==> config.mk <==
export PLATFORM = asap7
export DESIGN_NAME = mmu_tlb
export DESIGN_NICKNAME = d
export VERILOG_FILES = /design/src/rtl/mmu_tlb_pkg.sv /design/src/rtl/mmu_tlb_cam.sv /design/src/rtl/mmu_tlb.sv
export SDC_FILE = /design/constraint.sdc
export NUM_CORES = 1
export LEC_CHECK = 0
export BUFFER_PORTS_ARGS = -buffer_cell BUFx2_ASAP7_75t_R
export CORE_MARGIN = 1.5
export CORE_UTILIZATION = 35
export CORNER = BC
export CTS_CLUSTER_DIAMETER = 40
export DETAILED_ROUTE_END_ITERATION = 12
export GPL_TIMING_DRIVEN = 0
export PLACE_DENSITY = 0.58
export SKIP_CTS_REPAIR_TIMING = 1
export SLEW_MARGIN = 20
export SYNTH_ARGS = -nofsm -noshare
export SYNTH_HDL_FRONTEND = slang
export SYNTH_HIERARCHICAL = 1
export SYNTH_MINIMUM_KEEP_SIZE = 0
export SYNTH_SLANG_ARGS = --single-unit
==> constraint.sdc <==
# times in ps, capacitances in fF
create_clock -name clk_i -period 883 [get_ports clk_i]
set_clock_uncertainty 20 [all_clocks]
set_input_delay 88.3 -clock clk_i [delete_from_list [all_inputs] [get_ports clk_i]]
set_output_delay 88.3 -clock clk_i [all_outputs]
set_load 0.5 [all_outputs]
==> src/rtl/mmu_tlb_pkg.sv <==
// Shared definitions for the Sv32 TLB: satp/PTE field positions, entry
// layout and FSM encodings.
package mmu_tlb_pkg;

  localparam int SATP_MODE_BIT = 31;
  localparam int SATP_ASID_MSB = 30;
  localparam int SATP_ASID_LSB = 22;

  localparam int PAGE_OFFSET_W = 12;
  localparam int PAGE_VPN_MSB  = 31;
  localparam int PAGE_VPN_LSB  = 12;
  localparam int PAGE_PPN_MSB  = 29;
  localparam int PAGE_PPN_LSB  = 10;
  localparam int PAGE_G        = 5;

  localparam int VPN_W   = 20;
  localparam int PPN_W   = 20;
  localparam int ASID_W  = 9;
  localparam int FLAGS_W = 8;

  typedef enum logic [1:0] {
    ST_IDLE = 2'd0,
    ST_REQ  = 2'd1,
    ST_WAIT = 2'd2
  } tlb_state_e;

  typedef struct packed {
    logic               valid;
    logic [VPN_W-1:0]   vpn;
    logic [ASID_W-1:0]  asid;
    logic [PPN_W-1:0]   ppn;
    logic [FLAGS_W-1:0] flags;
  } tlb_entry_t;

  // A 34-bit Sv32 PA is truncated to 32 bits, so only PTE[29:10] survive.
  function automatic logic [PPN_W-1:0] pte_ppn(input logic [31:0] pte);
    return pte[PAGE_PPN_MSB:PAGE_PPN_LSB];
  endfunction

endpackage

==> src/rtl/mmu_tlb_cam.sv <==
// Fully-associative entry array with parallel tag match, lowest-index hit
// priority and first-invalid search for victim selection.
module mmu_tlb_cam
  import mmu_tlb_pkg::*;
#(
  parameter int ENTRIES = 8,
  localparam int IDX_W  = $clog2(ENTRIES)
) (
  input  logic               clk_i,
  input  logic               rst_i,
  input  logic [VPN_W-1:0]   lookup_vpn,
  input  logic [ASID_W-1:0]  lookup_asid,
  input  logic               flush,
  input  logic               wr_en,
  input  logic [IDX_W-1:0]   wr_idx,
  input  tlb_entry_t         wr_entry,
  output logic               hit,
  output logic [PPN_W-1:0]   hit_ppn,
  output logic [FLAGS_W-1:0] hit_flags,
  output logic               has_invalid,
  output logic [IDX_W-1:0]   inv_idx
);

  tlb_entry_t entry_reg [ENTRIES];
  logic [ENTRIES-1:0] match;
  logic [IDX_W-1:0] hit_idx;

  // Flush has priority over a coincident write so the entry stays invalid.
  always_ff @(posedge clk_i or posedge rst_i) begin
    if (rst_i) begin
      for (int i = 0; i < ENTRIES; i++) entry_reg[i] <= '0;
    end else if (flush) begin
      for (int i = 0; i < ENTRIES; i++) entry_reg[i].valid <= 1'b0;
    end else if (wr_en) begin
      entry_reg[wr_idx] <= wr_entry;
    end
  end

  for (genvar gi = 0; gi < ENTRIES; gi++) begin : g_match
    assign match[gi] = entry_reg[gi].valid &&
                       (entry_reg[gi].vpn == lookup_vpn) &&
                       ((entry_reg[gi].asid == lookup_asid) || entry_reg[gi].flags[PAGE_G]);
  end

  // Scanning downward lets the lowest matching index win.
  always_comb begin
    hit         = 1'b0;
    hit_idx     = '0;
    has_invalid = 1'b0;
    inv_idx     = '0;
    for (int i = ENTRIES - 1; i >= 0; i--) begin
      if (match[i]) begin
        hit     = 1'b1;
        hit_idx = IDX_W'(i);
      end
      if (!entry_reg[i].valid) begin
        has_invalid = 1'b1;
        inv_idx     = IDX_W'(i);
      end
    end
  end

  assign hit_ppn   = entry_reg[hit_idx].ppn;
  assign hit_flags = entry_reg[hit_idx].flags;

endmodule

==> src/rtl/mmu_tlb.sv <==
// Sv32 TLB: hit/bare responses in one cycle, misses forwarded to the
// page-table walker and filled on its completion.
module mmu_tlb
  import mmu_tlb_pkg::*;
#(
  parameter int ENTRIES = 8
) (
  input  logic               clk_i,
  input  logic               rst_i,
  input  logic [31:0]        satp_i,
  input  logic               flush_i,
  input  logic               lookup_valid_i,
  input  logic [31:0]        lookup_vaddr_i,
  output logic               lookup_ready_o,
  output logic               resp_valid_o,
  output logic [31:0]        resp_paddr_o,
  output logic [FLAGS_W-1:0] resp_flags_o,
  output logic               resp_fault_o,
  output logic               ptw_req_valid_o,
  output logic [31:0]        ptw_req_addr_o,
  input  logic               ptw_update_i,
  input  logic [31:0]        ptw_vpn_i,
  input  logic [31:0]        ptw_pte_i,
  input  logic               ptw_fault_i
);

  localparam int IDX_W = $clog2(ENTRIES);

  tlb_state_e         state_reg;
  logic [31:0]        va_reg;
  logic               drop_reg;
  logic [IDX_W-1:0]   rr_reg;
  logic               ready_reg;
  logic               resp_valid_reg;
  logic [31:0]        resp_paddr_reg;
  logic [FLAGS_W-1:0] resp_flags_reg;
  logic               resp_fault_reg;
  logic               ptw_req_valid_reg;
  logic [31:0]        ptw_req_addr_reg;

  logic               bare;
  logic [ASID_W-1:0]  cur_asid;
  logic               cam_hit;
  logic [PPN_W-1:0]   cam_ppn;
  logic [FLAGS_W-1:0] cam_flags;
  logic               cam_has_invalid;
  logic [IDX_W-1:0]   cam_inv_idx;
  logic               fill_en;
  logic [IDX_W-1:0]   fill_idx;
  tlb_entry_t         fill_entry;
  logic               unused_bits;

  assign bare     = ~satp_i[SATP_MODE_BIT];
  assign cur_asid = satp_i[SATP_ASID_MSB:SATP_ASID_LSB];

  assign fill_en  = (state_reg == ST_WAIT) && !bare && ptw_update_i &&
                    !ptw_fault_i && !drop_reg && !flush_i;
  assign fill_idx = cam_has_invalid ? cam_inv_idx : rr_reg;

  always_comb begin
    fill_entry       = '0;
    fill_entry.valid = 1'b1;
    fill_entry.vpn   = ptw_vpn_i[VPN_W-1:0];
    fill_entry.asid  = cur_asid;
    fill_entry.ppn   = pte_ppn(ptw_pte_i);
    fill_entry.flags = ptw_pte_i[FLAGS_W-1:0];
  end

  assign unused_bits = ^{satp_i[SATP_ASID_LSB-1:0], ptw_vpn_i[31:VPN_W],
                         ptw_pte_i[31:PAGE_PPN_MSB+1], ptw_pte_i[PAGE_PPN_LSB-1:FLAGS_W]};

  mmu_tlb_cam #(.ENTRIES(ENTRIES)) u_cam (
    .clk_i       (clk_i),
    .rst_i       (rst_i),
    .lookup_vpn  (lookup_vaddr_i[PAGE_VPN_MSB:PAGE_VPN_LSB]),
    .lookup_asid (cur_asid),
    .flush       (flush_i),
    .wr_en       (fill_en),
    .wr_idx      (fill_idx),
    .wr_entry    (fill_entry),
    .hit         (cam_hit),
    .hit_ppn     (cam_ppn),
    .hit_flags   (cam_flags),
    .has_invalid (cam_has_invalid),
    .inv_idx     (cam_inv_idx)
  );

  always_ff @(posedge clk_i or posedge rst_i) begin
    if (rst_i) begin
      state_reg         <= ST_IDLE;
      va_reg            <= '0;
      drop_reg          <= 1'b0;
      rr_reg            <= '0;
      ready_reg         <= 1'b1;
      resp_valid_reg    <= 1'b0;
      resp_paddr_reg    <= '0;
      resp_flags_reg    <= '0;
      resp_fault_reg    <= 1'b0;
      ptw_req_valid_reg <= 1'b0;
      ptw_req_addr_reg  <= '0;
    end else begin
      resp_valid_reg    <= 1'b0;
      ptw_req_valid_reg <= 1'b0;
      case (state_reg)
        ST_IDLE: begin
          if (lookup_valid_i) begin
            if (bare) begin
              resp_valid_reg <= 1'b1;
              resp_paddr_reg <= lookup_vaddr_i;
              resp_flags_reg <= '0;
              resp_fault_reg <= 1'b0;
            end else if (cam_hit) begin
              resp_valid_reg <= 1'b1;
              resp_paddr_reg <= {cam_ppn, lookup_vaddr_i[PAGE_OFFSET_W-1:0]};
              resp_flags_reg <= cam_flags;
              resp_fault_reg <= 1'b0;
            end else begin
              va_reg            <= lookup_vaddr_i;
              ptw_req_addr_reg  <= lookup_vaddr_i;
              ptw_req_valid_reg <= 1'b1;
              drop_reg          <= 1'b0;
              ready_reg         <= 1'b0;
              state_reg         <= ST_REQ;
            end
          end
        end
        ST_REQ, ST_WAIT: begin
          if (flush_i) drop_reg <= 1'b1;
          // Leaving translated mode abandons the walk with a bare answer.
          if (bare) begin
            resp_valid_reg <= 1'b1;
            resp_paddr_reg <= va_reg;
            resp_flags_reg <= '0;
            resp_fault_reg <= 1'b0;
            ready_reg      <= 1'b1;
            state_reg      <= ST_IDLE;
          end else if (state_reg == ST_REQ) begin
            state_reg <= ST_WAIT;
          end else if (ptw_update_i) begin
            resp_valid_reg <= 1'b1;
            resp_fault_reg <= ptw_fault_i;
            resp_paddr_reg <= ptw_fault_i ? 32'h0 :
                              {pte_ppn(ptw_pte_i), va_reg[PAGE_OFFSET_W-1:0]};
            resp_flags_reg <= ptw_fault_i ? '0 : ptw_pte_i[FLAGS_W-1:0];
            ready_reg      <= 1'b1;
            state_reg      <= ST_IDLE;
          end
        end
        default: begin
          ready_reg <= 1'b1;
          state_reg <= ST_IDLE;
        end
      endcase
      if (fill_en && !cam_has_invalid) rr_reg <= rr_reg + 1'b1;
    end
  end

  assign lookup_ready_o  = ready_reg;
  assign resp_valid_o    = resp_valid_reg;
  assign resp_paddr_o    = resp_paddr_reg;
  assign resp_flags_o    = resp_flags_reg;
  assign resp_fault_o    = resp_fault_reg;
  assign ptw_req_valid_o = ptw_req_valid_reg;
  assign ptw_req_addr_o  = ptw_req_addr_reg;

endmodule

==> asap7_excerpts/config.mk <==
# Excerpt of asap7/config.mk
# A value set with ?= is a default, which the design's own settings replace.
export DONT_USE_CELLS          = *x1p*_ASAP7* *xp*_ASAP7*
export DONT_USE_CELLS          += SDF* ICG*
export IO_PLACER_H             ?= M4
export IO_PLACER_V             ?= M5
export PLACE_DENSITY ?= 0.60
export MIN_ROUTING_LAYER       ?= M2
export MIN_CLK_ROUTING_LAYER   ?= M4
export MAX_ROUTING_LAYER       ?= M7
==> asap7_excerpts/tech.lef <==
# Excerpt of asap7/lef/asap7_tech_1x_201209.lef
LAYER M2
  TYPE ROUTING ;
  DIRECTION HORIZONTAL ;
  WIDTH 0.018 ;
  PITCH 0.045 0.036 ;
END M2
LAYER M3
  TYPE ROUTING ;
  DIRECTION VERTICAL ;
  PITCH 0.036 ;
  WIDTH 0.018 ;
END M3
LAYER M4
  TYPE ROUTING ;
  DIRECTION HORIZONTAL ;
  PITCH 0.048 ;
  WIDTH 0.024 ;
END M4
LAYER M5
  TYPE ROUTING ;
  DIRECTION VERTICAL ;
  PITCH 0.048 ;
  WIDTH 0.024 ;
END M5
LAYER M6
  TYPE ROUTING ;
  DIRECTION HORIZONTAL ;
  PITCH 0.064 ;
  WIDTH 0.032 ;
END M6
LAYER M7
  TYPE ROUTING ;
  DIRECTION VERTICAL ;
  PITCH 0.064 ;
  WIDTH 0.032 ;
  TYPE ROUTING ;
  DIRECTION VERTICAL ;
END M7
# Excerpt of asap7/lef/asap7sc7p5t_28_R_1x_220121a.lef
SITE asap7sc7p5t
  CLASS CORE ;
  SIZE 0.054 BY 0.270 ;
END asap7sc7p5t
==> asap7_excerpts/setRC.tcl <==
# Excerpt of asap7/setRC.tcl
# kohm/um and fF/um, for estimates until the routed wires are extracted.
set_layer_rc -layer M2 -resistance 4.62311E-02 -capacitance 1.84542E-01
set_layer_rc -layer M3 -resistance 3.63251E-02 -capacitance 1.53955E-01
set_layer_rc -layer M4 -resistance 2.03083E-02 -capacitance 1.89434E-01
set_layer_rc -layer M5 -resistance 1.93005E-02 -capacitance 1.71593E-01
set_layer_rc -layer M6 -resistance 1.18619E-02 -capacitance 1.76146E-01
set_layer_rc -layer M7 -resistance 1.25311E-02 -capacitance 1.47030E-01
set_wire_rc -signal -resistance 3.23151E-02 -capacitance 1.73323E-01
set_wire_rc -clock -resistance 5.13971E-02 -capacitance 1.44549E-01
==> asap7_excerpts/cells.lib <==
/* Excerpt of the cell library that the flow read, with its values unchanged. Cells: for some kinds
   of gate, the type with the most total area after synthesis of run 1. It also covers part of the
   worst setup path after layout of run 1. Delay tables are given for some arcs of that path, cut to
   the rows and columns near its slews and loads. Where several tables fit an arc's edges, the
   slowest sets its delay; tables that set no delay on this path are left out. Units and nominal
   conditions, the same in each file, are given once. Other cells, attributes and tables are
   omitted. */
/* asap7/lib/NLDM/asap7sc7p5t_AO_RVT_FF_nldm_211120.lib.gz */
library (asap7sc7p5t_AO_RVT_FF_nldm_211120) {
  delay_model : table_lookup;
  capacitive_load_unit (1,ff);
  leakage_power_unit : "1pW";
  time_unit : "1ps";
  voltage_unit : "1V";
  nom_temperature : 0;
  nom_voltage : 0.77;
  operating_conditions (PVT_0P77V_0C) {
    process : 1;
    temperature : 0;
    voltage : 0.77;
  }
  lu_table_template (delay_template_7x7_x1) {
    variable_1 : input_net_transition;
    variable_2 : total_output_net_capacitance;
  }
  cell (AO221x1_ASAP7_75t_R) {
    area : 0.1458;
    pin (Y) {
      direction : output;
      function : "(A1 * A2) + (B1 * B2) + (C)";
      max_capacitance : 46.08;
      timing () {
        related_pin : "C";
        timing_sense : positive_unate;
        timing_type : combinational;
        when : "(A1 * !A2 * B1 * !B2)";
        cell_fall (delay_template_7x7_x1) {
          index_1 ("5, 10");
          index_2 ("1.44, 2.88, 5.76, 11.52");
          values ( \
            "23.5442, 27.8095, 35.2134, 48.896", \
            "24.6781, 28.9409, 36.3468, 50.0355" \
          );
        }
      }
    }
    pin (A1) {
      direction : input;
      capacitance : 0.524398;
      rise_capacitance : 0.51688;
      fall_capacitance : 0.524398;
    }
    pin (A2) {
      direction : input;
      capacitance : 0.490212;
      rise_capacitance : 0.487368;
      fall_capacitance : 0.490212;
    }
    pin (B1) {
      direction : input;
      capacitance : 0.570435;
      rise_capacitance : 0.570421;
      fall_capacitance : 0.570435;
    }
    pin (B2) {
      direction : input;
      capacitance : 0.537586;
      rise_capacitance : 0.537586;
      fall_capacitance : 0.532511;
    }
    pin (C) {
      direction : input;
      capacitance : 0.534412;
      rise_capacitance : 0.526688;
      fall_capacitance : 0.534412;
    }
  }
}
/* asap7/lib/NLDM/asap7sc7p5t_INVBUF_RVT_FF_nldm_220122.lib.gz */
library (asap7sc7p5t_INVBUF_RVT_FF_nldm_211120) {
  lu_table_template (delay_template_7x7_x1) {
    variable_1 : input_net_transition;
    variable_2 : total_output_net_capacitance;
  }
  cell (BUFx3_ASAP7_75t_R) {
    area : 0.08748;
    pin (Y) {
      direction : output;
      function : "A";
      max_capacitance : 92.16;
      timing () {
        related_pin : "A";
        timing_sense : positive_unate;
        timing_type : combinational;
        cell_fall (delay_template_7x7_x1) {
          index_1 ("80, 160");
          index_2 ("5.76, 11.52, 23.04");
          values ( \
            "32.795, 37.8172, 47.0131", \
            "42.1467, 47.4446, 56.6964" \
          );
        }
      }
    }
    pin (A) {
      direction : input;
      capacitance : 0.693513;
      rise_capacitance : 0.693366;
      fall_capacitance : 0.693513;
    }
  }
}
/* asap7/lib/NLDM/asap7sc7p5t_OA_RVT_FF_nldm_211120.lib.gz */
library (asap7sc7p5t_OA_RVT_FF_nldm_211120) {
  cell (OA21x2_ASAP7_75t_R) {
    area : 0.10206;
    leakage_power () {
      value : 118.393;
    }
    pin (Y) {
      direction : output;
      function : "(A1 * B) + (A2 * B)";
      max_capacitance : 92.16;
    }
    pin (A1) {
      direction : input;
      capacitance : 0.618357;
      rise_capacitance : 0.61012;
      fall_capacitance : 0.618357;
    }
    pin (A2) {
      direction : input;
      capacitance : 0.64849;
      rise_capacitance : 0.64849;
      fall_capacitance : 0.648421;
    }
    pin (B) {
      direction : input;
      capacitance : 0.636321;
      rise_capacitance : 0.636321;
      fall_capacitance : 0.629252;
    }
  }
}
/* asap7/lib/NLDM/asap7sc7p5t_SIMPLE_RVT_FF_nldm_211120.lib.gz */
library (asap7sc7p5t_SIMPLE_RVT_FF_nldm_250407) {
  lu_table_template (delay_template_7x7) {
    variable_1 : input_net_transition;
    variable_2 : total_output_net_capacitance;
  }
  cell (NAND2x1_ASAP7_75t_R) {
    area : 0.08748;
    cell_leakage_power : 73.0228;
    leakage_power () {
      value : 73.0228;
    }
    pin (Y) {
      direction : output;
      function : "(!A) + (!B)";
      max_capacitance : 46.08;
    }
    pin (A) {
      direction : input;
      capacitance : 1.07898;
      rise_capacitance : 1.07898;
      fall_capacitance : 1.04531;
    }
    pin (B) {
      direction : input;
      capacitance : 1.08055;
      rise_capacitance : 1.07894;
      fall_capacitance : 1.08055;
    }
  }
  cell (NAND3x1_ASAP7_75t_R) {
    area : 0.16038;
    pin (Y) {
      direction : output;
      function : "(!A) + (!B) + (!C)";
      max_capacitance : 46.08;
      timing () {
        related_pin : "C";
        timing_sense : negative_unate;
        timing_type : combinational;
        cell_rise (delay_template_7x7) {
          index_1 ("10, 20, 40");
          index_2 ("1.44, 2.88");
          values ( \
            "14.5585, 18.5541", \
            "17.9823, 21.9882", \
            "23.981, 28.7165" \
          );
        }
      }
    }
    pin (A) {
      direction : input;
      capacitance : 1.42068;
      rise_capacitance : 1.41627;
      fall_capacitance : 1.42068;
    }
    pin (B) {
      direction : input;
      capacitance : 1.38196;
      rise_capacitance : 1.38196;
      fall_capacitance : 1.33708;
    }
    pin (C) {
      direction : input;
      capacitance : 1.33341;
      rise_capacitance : 1.33341;
      fall_capacitance : 1.28371;
    }
  }
  cell (OR4x1_ASAP7_75t_R) {
    area : 0.10206;
    pin (Y) {
      direction : output;
      function : "(A) + (B) + (C) + (D)";
      max_capacitance : 46.08;
      timing () {
        related_pin : "D";
        timing_sense : positive_unate;
        timing_type : combinational;
        cell_fall (delay_template_7x7) {
          index_1 ("10, 20, 40");
          index_2 ("0.72, 1.44");
          values ( \
            "26.2724, 29.148", \
            "27.7786, 30.6621", \
            "30.1552, 33.0999" \
          );
        }
      }
    }
    pin (A) {
      direction : input;
      capacitance : 0.65693;
      rise_capacitance : 0.65693;
      fall_capacitance : 0.65538;
    }
    pin (B) {
      direction : input;
      capacitance : 0.613645;
      rise_capacitance : 0.602144;
      fall_capacitance : 0.613645;
    }
    pin (C) {
      direction : input;
      capacitance : 0.612334;
      rise_capacitance : 0.599666;
      fall_capacitance : 0.612334;
    }
    pin (D) {
      direction : input;
      capacitance : 0.630443;
      rise_capacitance : 0.61667;
      fall_capacitance : 0.630443;
    }
  }
  cell (XNOR2x1_ASAP7_75t_R) {
    area : 0.17496;
    pin (Y) {
      direction : output;
      function : "(A * B) + (!A * !B)";
      max_capacitance : 46.08;
      timing () {
        related_pin : "A";
        timing_sense : positive_unate;
        timing_type : combinational;
        when : "B";
        cell_fall (delay_template_7x7) {
          index_1 ("20, 40, 80");
          index_2 ("0.72, 1.44, 2.88");
          values ( \
            "17.2066, 18.868, 21.9076", \
            "21.1143, 22.8167, 25.9073", \
            "26.4482, 28.2472, 31.4364" \
          );
        }
      }
    }
    pin (A) {
      direction : input;
      capacitance : 1.68122;
      rise_capacitance : 1.63658;
      fall_capacitance : 1.68122;
    }
    pin (B) {
      direction : input;
      capacitance : 1.69924;
      rise_capacitance : 1.68495;
      fall_capacitance : 1.69924;
    }
  }
  cell (XNOR2x2_ASAP7_75t_R) {
    area : 0.16038;
    cell_leakage_power : 154.365;
    leakage_power () {
      value : 154.365;
    }
    pin (Y) {
      direction : output;
      function : "(A * B) + (!A * !B)";
      max_capacitance : 92.16;
    }
    pin (A) {
      direction : input;
      capacitance : 1.08224;
      rise_capacitance : 1.07583;
      fall_capacitance : 1.08224;
    }
    pin (B) {
      direction : input;
      capacitance : 1.01434;
      rise_capacitance : 1.01434;
      fall_capacitance : 0.918217;
    }
  }
}
/* asap7/lib/NLDM/asap7sc7p5t_SEQ_RVT_FF_nldm_220123.lib */
library (asap7sc7p5t_SEQ_RVT_FF_nldm_220123) {
  cell (DFFASRHQNx1_ASAP7_75t_R) {
    area : 0.37908;
    leakage_power () {
      value : 190.671;
    }
    pin (QN) {
      direction : output;
      function : "IQN";
      max_capacitance : 46.08;
    }
    pin (CLK) {
      direction : input;
      capacitance : 0.503152;
      rise_capacitance : 0.503152;
      fall_capacitance : 0.502958;
    }
    pin (D) {
      direction : input;
      capacitance : 0.623429;
      rise_capacitance : 0.623429;
      fall_capacitance : 0.620511;
    }
    pin (RESETN) {
      direction : input;
      capacitance : 0.802909;
      rise_capacitance : 0.802909;
      fall_capacitance : 0.800303;
    }
    pin (SETN) {
      direction : input;
      capacitance : 1.16446;
      rise_capacitance : 1.16211;
      fall_capacitance : 1.16446;
    }
    ff (IQN,IQNN) {
      clear : "!SETN";
      clocked_on : "CLK";
      next_state : "!D";
      preset : "!RESETN";
    }
  }
}
== The excerpt's cells in the synthesized netlist of run 1 ==
{| class="wikitable"
|+ Instances and area
! cell !! number !! area (um^2)
|-
| DFFASRHQNx1 || 546 || 206.978
|-
| OA21x2 || 534 || 54.500
|-
| NAND2x1 || 499 || 43.653
|-
| XNOR2x2 || 93 || 14.915
|-
| AO221x1 || 65 || 9.477
|-
| OR4x1 || 54 || 5.511
|-
| BUFx3 || 33 || 2.887
|-
| XNOR2x1 || 10 || 1.750
|-
| NAND3x1 || 6 || 0.962
|-
| types not in the excerpt (37) || 1156 || 110.269
|-
| all cells || 2996 || 450.901
|}

== Slew, load and delay along the final worst setup path of run 1 ==
With extracted wires. A load is pins plus wire; the timer also models wire resistance, so a delay can differ from the table's value at that load.

* Path type: register to register
* Launch clock arrival: 82.8 ps

{| class="wikitable"
|+ Arcs
! cell !! pins !! transitions !! wire delay to the input (ps) !! input slew (ps) !! output load (fF) !! arc delay (ps)
|-
| DFFASRHQNx1 || CLK -> QN || rise -> fall || 0.0 || 14.2 || 7.73 || 63.0
|-
| XNOR2x1 || A -> Y || fall -> fall || 3.7 || 54.6 || 0.64 || 22.9
|-
| OR5x1 || C -> Y || fall -> fall || 0.1 || 13.0 || 0.72 || 31.2
|-
| OR4x1 || D -> Y || fall -> fall || 0.1 || 11.6 || 1.43 || 29.3
|-
| OR5x1 || C -> Y || fall -> fall || 0.2 || 13.7 || 5.51 || 46.0
|-
| NAND3x1 || C -> Y || fall -> rise || 2.8 || 39.0 || 1.83 || 24.9
|-
| AOI221x1 || B1 -> Y || rise -> fall || 0.1 || 26.5 || 10.25 || 52.5
|-
| BUFx3 || A -> Y || fall -> fall || 4.8 || 109.0 || 8.52 || 37.6
|-
| AO22x1 || B2 -> Y || fall -> fall || 3.1 || 23.4 || 1.01 || 23.3
|-
| AO221x1 || C -> Y || fall -> fall || 0.2 || 9.6 || 2.97 || 28.6
|-
| AND2x2 || B -> Y || fall -> fall || 1.1 || 21.6 || 0.82 || 18.2
|-
| AO21x1 || B -> Y || fall -> fall || 0.1 || 5.9 || 0.99 || 16.0
|-
| OA21x2 || A2 -> Y || fall -> fall || 0.1 || 9.4 || 0.74 || 16.9
|-
| AO21x1 || A2 -> Y || fall -> fall || 0.1 || 6.5 || 0.76 || 14.0
|}

* Data arrival time: 523.5 ps
* Data required time: 935.4 ps
* Slack: 411.9 ps

==> results of run 1 <==
## kinds of logic after synthesis
logic type / share of synthesized area [%]
XOR/XNOR: 5.47
flip-flops: 45.9
buffers and inverters: 5.49
other: 0.0194
AO/OA/AOI/OAI: 23.4
AND/OR/NAND/NOR: 19.7
## final cells by class
type                            instances  area (sq um)
Tie cell                              554          24.2
Buffer                                220          19.4
Clock buffer                           41          11.2
Tap cell                              331          9.65
Multi-Input combinational cell       2105           219
Inverter                              123          5.50
Clock inverter                         15          1.72
Timing Repair Buffer                  191          16.1
Sequential cell                       546           207
Fill cell                            6417           764
## worst max-delay path, delay by kind of cell (launching register included)
kind                   cells  cell delay (ps)
flip-flops                 1               63
XOR/XNOR                   1               23
AND/OR/NAND/NOR            5              150
buffers and inverters      1               38
AO/OA/AOI/OAI              6              151
## layout by cell type (no fill, tap or decap), drive strengths merged, types with 30 or more instances in the layout
cell type,n
OA21,534
INV,136
XOR2,50
NOR2,86
OR3,43
AND3,30
OR4,54
TIEHI,554
AO22,47
AO21,154
XNOR2,103
DFFASRHQN,546
AND2,66
OR5,40
OR2,133
AO221,66
BUF,452
NAND2,499
OAI21,122
## metrics by stage
step	util [%]	power, mW	instances	area, sq um	hold slack, ps
2_1_floorplan	-	1.13	3548	475	16.5
5_1_grt	40.2	1.97	4126	514	0.0282
3_3_place_gp	38.9	1.25	4048	497	19.0
3_5_place_dp	39.1	1.22	4057	500	18.9
4_1_cts	40.1	1.93	4113	513	-6.98
6_report	40.2	1.93	4126	514	5.44
## worst max-delay path by stage
stage,startpoint,to,cells after the start
after floorplan,rst_i,u_cam/entry_reg[0],1
after global placement,rst_i,u_cam/entry_reg[325],2
after detailed placement,satp_i[27],resp_paddr_o[23],15
after CTS,u_cam/entry_reg[231],resp_paddr_o[23],15
after global routing,u_cam/entry_reg[153],resp_paddr_o[23],13
final,u_cam/entry_reg[153],resp_paddr_o[23],13
## where the power goes
group | internal [mW] | total (mW) | switching (mW)
Combinational | 0.153 | 0.337 | 0.183
Clock | 0.372 | 0.727 | 0.356
Sequential | 0.845 | 0.861 | 0.0165
## layer usage
layer,wire (um),vias to the layer above
M1,-,11200
M2,5580,19600
M3,6750,2305
M4,1510,177
M5,322,2
M6,3,0
M7,0,-
==> impl_metrics.yaml, run 1 <==
timing:
  max_slew_margin_pct: 34.8
  timing.final.max_slew_violations: 0
  hold_viol: 0
  setup_ws_ps: 412
  max_freq_mhz: 2120
  period_minus_slack_ps: 471
  rsz0062_at_grt: "false"
  tightestPinTransition_ps: 209
  period_share_pct: 53.4
  setup_tns_ps: 0
  setup_viol: 0
drt:
  route.detailed.drc: 0
  ant_nets: 0
  drtPass1Iterations: 4
  wl_per_cell_um: 3.43
  drtIter0Drc: 854
  routed_wl_mm: 14.2
  vias_per_cell: 8.08
  via_count: 33300
placement:
  place_hpwl_mm: 10.6
  io_buffers: 169
  dp_slack_ps: 340
  globalplace.congestion: 0.628
setup_path:
  cp_max_fo: 10
  crit_chain: "XNOR2x1 > OR5x1 > OR4x1 > OR5x1 > NAND3x1 > AOI221x1 > BUFx3 > AO22x1 > AO221x1 > AND2x2 > AO21x1 > OA21x2 > AO21x1"
  r2r_cells: 13
  critPathLaunchType: "flip-flop"
  critPathKind: "reg2reg"
  end_kind: "flip-flop"
  r2r-start: "u_cam/entry_reg[153]"
  rrSetupSlack_ps: 412
  arrival_ps: 524
  r2r_end: "resp_paddr_o[23]"
  critPathRequiredTime_ps: 935
  crit_slowest_cell: "DFFASRHQNx1"
  critPathMaxStageDelay_ps: 63
power_and_ir_drop:
  ir_drop_mv: 1.96
  power_density_nw_per_um2: 3750
  leakagePower_nw: 325
global_routing:
  grt.busiest_layer: "M2"
  grt_usage_pct: 10.8
  grt_max_degree: 82
  grt_pass1_wl_mm: 19.6
  grt_pass1_vias: 27700
  globalRoutem3Util_pct: 21.5
  grtUsagem2_pct: 26.7
  grt_overflow: 0
  m4_usage_pct: 2.84
clock_tree:
  cts_max_level: 1
  cts_tree: "done"
  worstSkewPairLatency_ps: 86
  path_clk_slew_ps: 14
  cts_root_buffer: "BUFx8"
  cts_sinks: 546
  cts_buffers: 30
  clk_path_buf_depth: 3
floorplanning:
  ios: 210
  start_util_pct: 35.3
  die_w_um: 38.9
  die_h_um: 38.9
  row_count: 132
  dieArea_sq_um: 1510
  core_area_sq_um: 1280
synthesis:
  synth_area_sq_um: 451
  synth_ff_type: "DFFASRHQNx1"
  synth_common_cells: "DFFASRHQNx1, OA21x2, NAND2x1"
  synth_cells: 2996
  synth_area_leader_cell: "DFFASRHQNx1"
  synthDistinctLibCells: 46
  synth_top_cells_by_area: "DFFASRHQNx1, OA21x2, NAND2x1"
  synth.top_cell.area_share_pct: 45.9
  avgSynthCellArea_sq_um: 0.151
  ys_ff_latch: 546
  async_reset_ff_share_pct: 100
  yosys_warnings: 33
  ys_seq_area_share_pct: 45.9
  synth.most_common_cell: "DFFASRHQNx1"
hold_path:
  hp-class: "in2reg"
  hp-start: "lookup_vaddr_i[21]"
  holdPathStages: 2
  min_to: "ptw_req_addr_o[21]"
layout:
  layout-drive-gt1-share_pct: 36.0
  area_delta_synth_final_pct: 13.9
  largest_reg_flops: 464
  antenna_cells: 0
  nNetsFinal: 3905
job:
  drv_cap: 0
run_status:
  status: "completed"
Note: power is estimated with default switching activity, not from simulation.
==> inputs of run 2 (changes only) <==
Settings changed: ABC_AREA set to 1, PLACE_DENSITY 0.58 to 0.56.
Clock period 883 ps to 490 ps, I/O delays scaled along.
==> run 2 against run 1 <==
Die area is 17% higher. Critical path type is now in2reg. Power is 94% higher. Highest routed layer unchanged. Wire length up 37%. Worst setup slack lost 390 ps.
==> impl_metrics.yaml, run 2 <==
run_status:
  status: "completed"
synthesis:
  synth_common_cells: "NOR2x1, NAND2x1, DFFASRHQNx1"
  synth_ff_type: "DFFASRHQNx1"
  yosys_warnings: 33
  synthAdderAreaFrac_pct: 0
  synth_xor_area_share_pct: 4.40
  synth_comb_area_leader: "simple AND/OR/NAND/NOR gates"
  synth_compound_area_share_pct: 17.4
  synthDistinctLibCells: 39
  async_reset_ff_share_pct: 100
  avgSynthCellArea_sq_um: 0.130
  ys_ff_latch: 546
  synth_simple_gate_area_share_pct: 32.6
  synth.top_cell.area_share_pct: 38.6
  synth_cells: 4121
  synth.most_common_cell: "NOR2x1"
  synth_area_sq_um: 536
  ys_seq_area_share_pct: 38.6
  synth_area_leader_cell: "DFFASRHQNx1"
  synth_top_cells_by_area: "DFFASRHQNx1, NOR2x1, NAND2x1"
layout:
  area_delta_synth_final_pct: 15.9
  largest_reg_flops: 464
  layout_common_cells: "NOR2x1, BUFx2, NAND2x1"
  layout-drive-gt1-share_pct: 21.0
  nNetsFinal: 5299
  antenna_cells: 0
  layout.cells.most_common: "NOR2x1"
  final_util_pct: 40.9
  stdcell_count: 5550
placement:
  place_hpwl_mm: 13.7
  placedCellCount: 5210
  io_buffers: 169
  globalplace.congestion: 0.627
power_and_ir_drop:
  p_sw_share_pct: 33.3
  power_density_nw_per_um2: 6020
  ir_drop_mv: 3.79
  switching_power_mw: 1.25
  power_frac_seq_pct: 39.3
  p_comb_share_pct: 22.2
  p_clk_share_pct: 38.5
  internal-power_mw: 2.50
  leakagePower_nw: 361
global_routing:
  grt_overflow: 0
  grt_pass1_wl_mm: 25.2
  grt_usage_pct: 12.2
  grt_pass1_vias: 34800
  grt_max_degree: 110
timing:
  rsz0062_at_grt: "false"
  worst_hold_slack_ps: 3.47
  period_share_pct: 96.1
  tightestPinTransition_ps: 293
  hold_viol: 0
  timing.final.max_slew_violations: 0
  max_slew_margin_pct: 8.53
  setup_viol: 0
  period_minus_slack_ps: 471
  max_freq_mhz: 2120
drt:
  drtIter0Drc: 923
  ant_nets: 0
  m2_length_mm: 7.27
  wl_m4_mm: 2.28
  vias_per_cell: 7.84
  via_count: 43500
  wl_per_cell_um: 3.50
  top_layer: "M6"
  dr_wl_m3_mm: 9.46
  drtPass1Iterations: 7
  routed_wl_mm: 19.4
  route.detailed.drc: 0
job:
  drv_cap: 0
setup_path:
  end_kind: "flip-flop"
  cp_max_fo: 10
  critPathKind: "in2reg"
  critPathRequiredTime_ps: 532
  critPathMaxStageDelay_ps: 54
  crit_slowest_cell: "INVx1"
  critPathLaunchType: "input pin"
  critical-path-top-delay-family: "simple AND/OR/NAND/NOR gates"
  arrival_ps: 513
  crit_top_cell: "NAND2x1"
  cp_num_buf_inv: 6
floorplanning:
  dieArea_sq_um: 1780
  start_util_pct: 35.3
  die_w_um: 42.1
  row_count: 144
  die_h_um: 42.1
  ios: 210
  core_area_sq_um: 1520
clock_tree:
  cts_max_level: 2
  cts_sinks: 546
  cts_root_buffer: "BUFx8"
  cts_tree: "done"
  path_clk_slew_ps: 16
  cts_buffers: 34
  clk_path_buf_depth: 3
  worstSkewPairLatency_ps: 79
hold_path:
  hp-class: "in2reg"
==> run 2: cell types whose count changed in the layout (fill, tap and decap cells not counted), moves of 140 or more <==
| cell | previous run | this run |
|---|---|---|
| INVx1 | 119 | 340 |
| AOI21x1 | 4 | 163 |
| AND3x1 | 29 | 169 |
| AO21x1 | 154 | 527 |
| NOR2x1 | 85 | 803 |
| BUFx2 | 338 | 675 |
| OA21x2 | 534 | 65 |
==> run 2: through the flow <==
stage	setup TNS (ps)	worst slack (ps)	instance area, sq um	power, mW
4_1_cts	0	38.7	601	3.68
2_1_floorplan	0	106	560	2.05
3_5_place_dp	-1000	-43.1	586	2.27
5_1_grt	0	14.0	622	3.83
3_3_place_gp	-32424	-123	583	2.31
6_report	0	19.1	622	3.74
==> run 2: path summary, 6_finish.rpt <==
check / start / slack [ps] / endpoint / cells past startpoint
setup / recovery: lookup_vaddr_i[19] / 19 / resp_paddr_o[16] / 25
min in group asynchronous: rst_i / 12 / resp_paddr_o[0] / 5
hold / removal: satp_i[26] / 3 / u_cam/entry_reg[90] / 4
hold reg to reg: lookup_ready_o / 21 / lookup_ready_o / 1
setup reg to reg: u_cam/entry_reg[57] / 25 / resp_paddr_o[16] / 24
max in group asynchronous: rst_i / 156 / u_cam/entry_reg[308] / 9
==> run 2: cells by family (layout without fill, tap and decap cells) <==
| logic type | Yosys count | after routing |
|---|---|---|
| xor gates and xnor gates | 147 | 147 |
| DFF | 546 | 546 |
| other | 2 | 554 |
| and+or+nand+nor | 1877 | 1877 |
| AOI/OAI and AO/OA | 922 | 922 |
| buffers and inverters | 627 | 1143 |
==> run 2: area by class of cell <==
class	instances	area, sq um
Fill cell	7916	898
Multi-Input combinational cell	2946	292
Sequential cell	546	207
Timing Repair Buffer	456	35.6
Tie cell	554	24.2
Buffer	281	22.1
Inverter	346	15.4
Clock buffer	47	12.6
Tap cell	361	10.5
Clock inverter	13	2.43
==> run 2: worst min-delay path: cells and delay by family <==
family          cells  cell delay, ps
buf+inv             3              45
compound gates      1              18
==> run 2: power by group through the flow <==
| stage | clock [mW] | sequential, mW | combinational [mW] |
|---|---|---|---|
| 4_1_cts | 1.44 | 1.47 | 0.767 |
| 2_1_floorplan | 0 | 1.52 | 0.536 |
| 3_3_place_gp | 0 | 1.55 | 0.755 |
| 6_report | 1.44 | 1.47 | 0.830 |
| 3_5_place_dp | 0 | 1.50 | 0.764 |
| 5_1_grt | 1.49 | 1.47 | 0.867 |
==> run 2: per-layer routing <==
layer / GRT usage [%] / up-vias
M1: - / 14800
M2: 28.8 / 25200
M3: 24.8 / 3290
M4: 3.80 / 289
M5: 2.14 / 2
M6: 0 / 0
M7: 0 / -
==> inputs of run 3 (changes only) <==
Settings changed: CORE_UTILIZATION 35 to 45, PLACE_DENSITY 0.56 to 0.67.
==> run 3 against run 2 <==
Final cell count about the same. Fmax about the same. Critical path depth decreased by 3. Sequential power about the same. Worst setup slack got worse by 0.28 ps. Die area decreased by 21%. Critical path type is now reg2reg. Largest cell class unchanged.
==> impl_metrics.yaml, run 3 (synthesis results as in run 2) <==
run_status:
  status: "completed"
setup_path:
  critPathKind: "reg2reg"
  cp_num_buf_inv: 2
  critPathLaunchType: "flip-flop"
  critPathRequiredTime_ps: 537
  r2r_cells: 22
  crit_chain: "INVx1 > OAI21x1 > NOR2x1 > NAND2x1 > NOR2x1 > NAND3x1 > NOR2x1 > NOR2x1 > OAI21x1 > NAND2x2 > BUFx6f > NOR2x1 > NOR2x1 > NAND2x1 > NAND2x1 > NAND2x1 > NAND2x1 > NAND2x1 > NAND2x1 > OAI21x1 > NAND2x1 > NAND2x1"
  arrival_ps: 518
  end_kind: "flip-flop"
  cp_max_fo: 10
  critical_path_depth: 22
  crit_top_cell: "NAND2x1"
  crit_slowest_cell: "DFFASRHQNx1"
  critical-path-top-delay-family: "simple AND/OR/NAND/NOR gates"
  critPathMaxStageDelay_ps: 66
layout:
  design_area_sq_um: 622
  area_delta_synth_final_pct: 16.0
  layout-drive-gt1-share_pct: 21.6
  antenna_cells: 0
  stdcell_count: 5546
  layout_common_cells: "NOR2x1, BUFx2, NAND2x1"
  nNetsFinal: 5339
  layout.cells.most_common: "NOR2x1"
  largest_reg_flops: 464
  final_util_pct: 52.6
power_and_ir_drop:
  leakagePower_nw: 363
  p_comb_share_pct: 22.8
  p_clk_share_pct: 36.6
  power_frac_seq_pct: 40.6
  switching_power_mw: 1.20
  p_sw_share_pct: 33.3
  ir_drop_mv: 3.60
  internal-power_mw: 2.41
  power_density_nw_per_um2: 5810
floorplanning:
  dieArea_sq_um: 1410
  die_w_um: 37.5
  core_area_sq_um: 1180
  ios: 210
  die_h_um: 37.5
  start_util_pct: 45.3
  row_count: 127
timing:
  max_freq_mhz: 2120
  period_minus_slack_ps: 471
  period_share_pct: 96.2
  rsz0062_at_grt: "false"
  timing.final.max_slew_violations: 0
  setup_tns_ps: 0
  tightestPinTransition_ps: 249
  max_slew_margin_pct: 22.2
  worst_hold_slack_ps: 1.14
  hold_viol: 0
  setup_viol: 0
clock_tree:
  cts_max_level: 1
  cts_root_buffer: "BUFx8"
  cts_sinks: 546
  path_clk_slew_ps: 16
  cts_buffers: 30
  clk_path_buf_depth: 3
  cts_tree: "done"
  worstSkewPairLatency_ps: 86
placement:
  place_hpwl_mm: 12.7
  placedCellCount: 5167
  io_buffers: 169
  globalplace.congestion: 0.662
  placedInstanceArea_sq_um: 585
drt:
  routed_wl_mm: 18.0
  vias_per_cell: 7.84
  drtPass1Iterations: 4
  via_count: 43500
  route.detailed.drc: 0
  wl_per_cell_um: 3.24
  ant_nets: 0
  drtIter0Drc: 960
global_routing:
  grt_pass1_vias: 34800
  grt_max_degree: 114
  grt_pass1_wl_mm: 23.9
  grt_overflow: 0
  grt_usage_pct: 14.3
hold_path:
  hp-class: "in2reg"
  holdPathStages: 7
job:
  drv_cap: 0
run 3: cell types whose count changed in the layout (fill, tap and decap cells not counted), moves of 2 or more:
cell / change
BUFx16f: -3
BUFx12: -4
BUFx2: +41
BUFx24: +2
INVx5: +3
run 3: worst paths after layout:
check | from | endpoint | slack (ps)
max | u_cam/entry_reg[57] | resp_paddr_o[13] | 19
min | ptw_pte_i[16] | resp_paddr_o[18] | 1
max reg2reg | u_cam/entry_reg[57] | resp_paddr_o[13] | 19
min reg2reg | lookup_ready_o | lookup_ready_o | 23
max in group asynchronous | rst_i | u_cam/entry_reg[280] | 172
min in group asynchronous | rst_i | resp_paddr_o[0] | 13
run 3: power by group through the flow:
| stage | combinational (mW) | clock, mW | sequential (mW) |
|---|---|---|---|
| final | 0.825 | 1.32 | 1.47 |
| after global routing | 0.859 | 1.37 | 1.47 |
| after CTS | 0.755 | 1.32 | 1.47 |
| after detailed placement | 0.752 | 0 | 1.50 |
| after global placement | 0.741 | 0 | 1.54 |
| after floorplan | 0.536 | 0 | 1.52 |
run 3: final cells by class:
type	count	area [sq um]
fill	6401	561
clock buffer	40	11.0
tap	318	9.27
timing repair buffer	500	39.3
multi-input combinational	2946	292
tie	554	24.2
inverter	346	15.4
sequential	546	207
clock inverter	15	2.07
buffer	281	22.1
run 3: through the flow:
step | power, mW | setup slack, ps
finish | 3.62 | 18.8
global route | 3.70 | 15.7
CTS | 3.55 | 33.0
detailed placement | 2.25 | -18.1
global placement | 2.28 | -73.7
floorplan | 2.05 | 106
run 3: tightest hold or removal path, delay by kind of cell:
kind	cells	cell delay (ps)
buf+inv	3	39
compound gates	2	17
simple gates	2	12
run 3: metal layers:
layer  track usage, %  up-vias  wire length [um]
M7             0.0986        -                24
M6                  0        4                15
M5               2.51       12               547
M4               5.07      344              3060
M3               28.2     3999              8260
M2               34.3    24300              6080
M1                  -    14800                 -
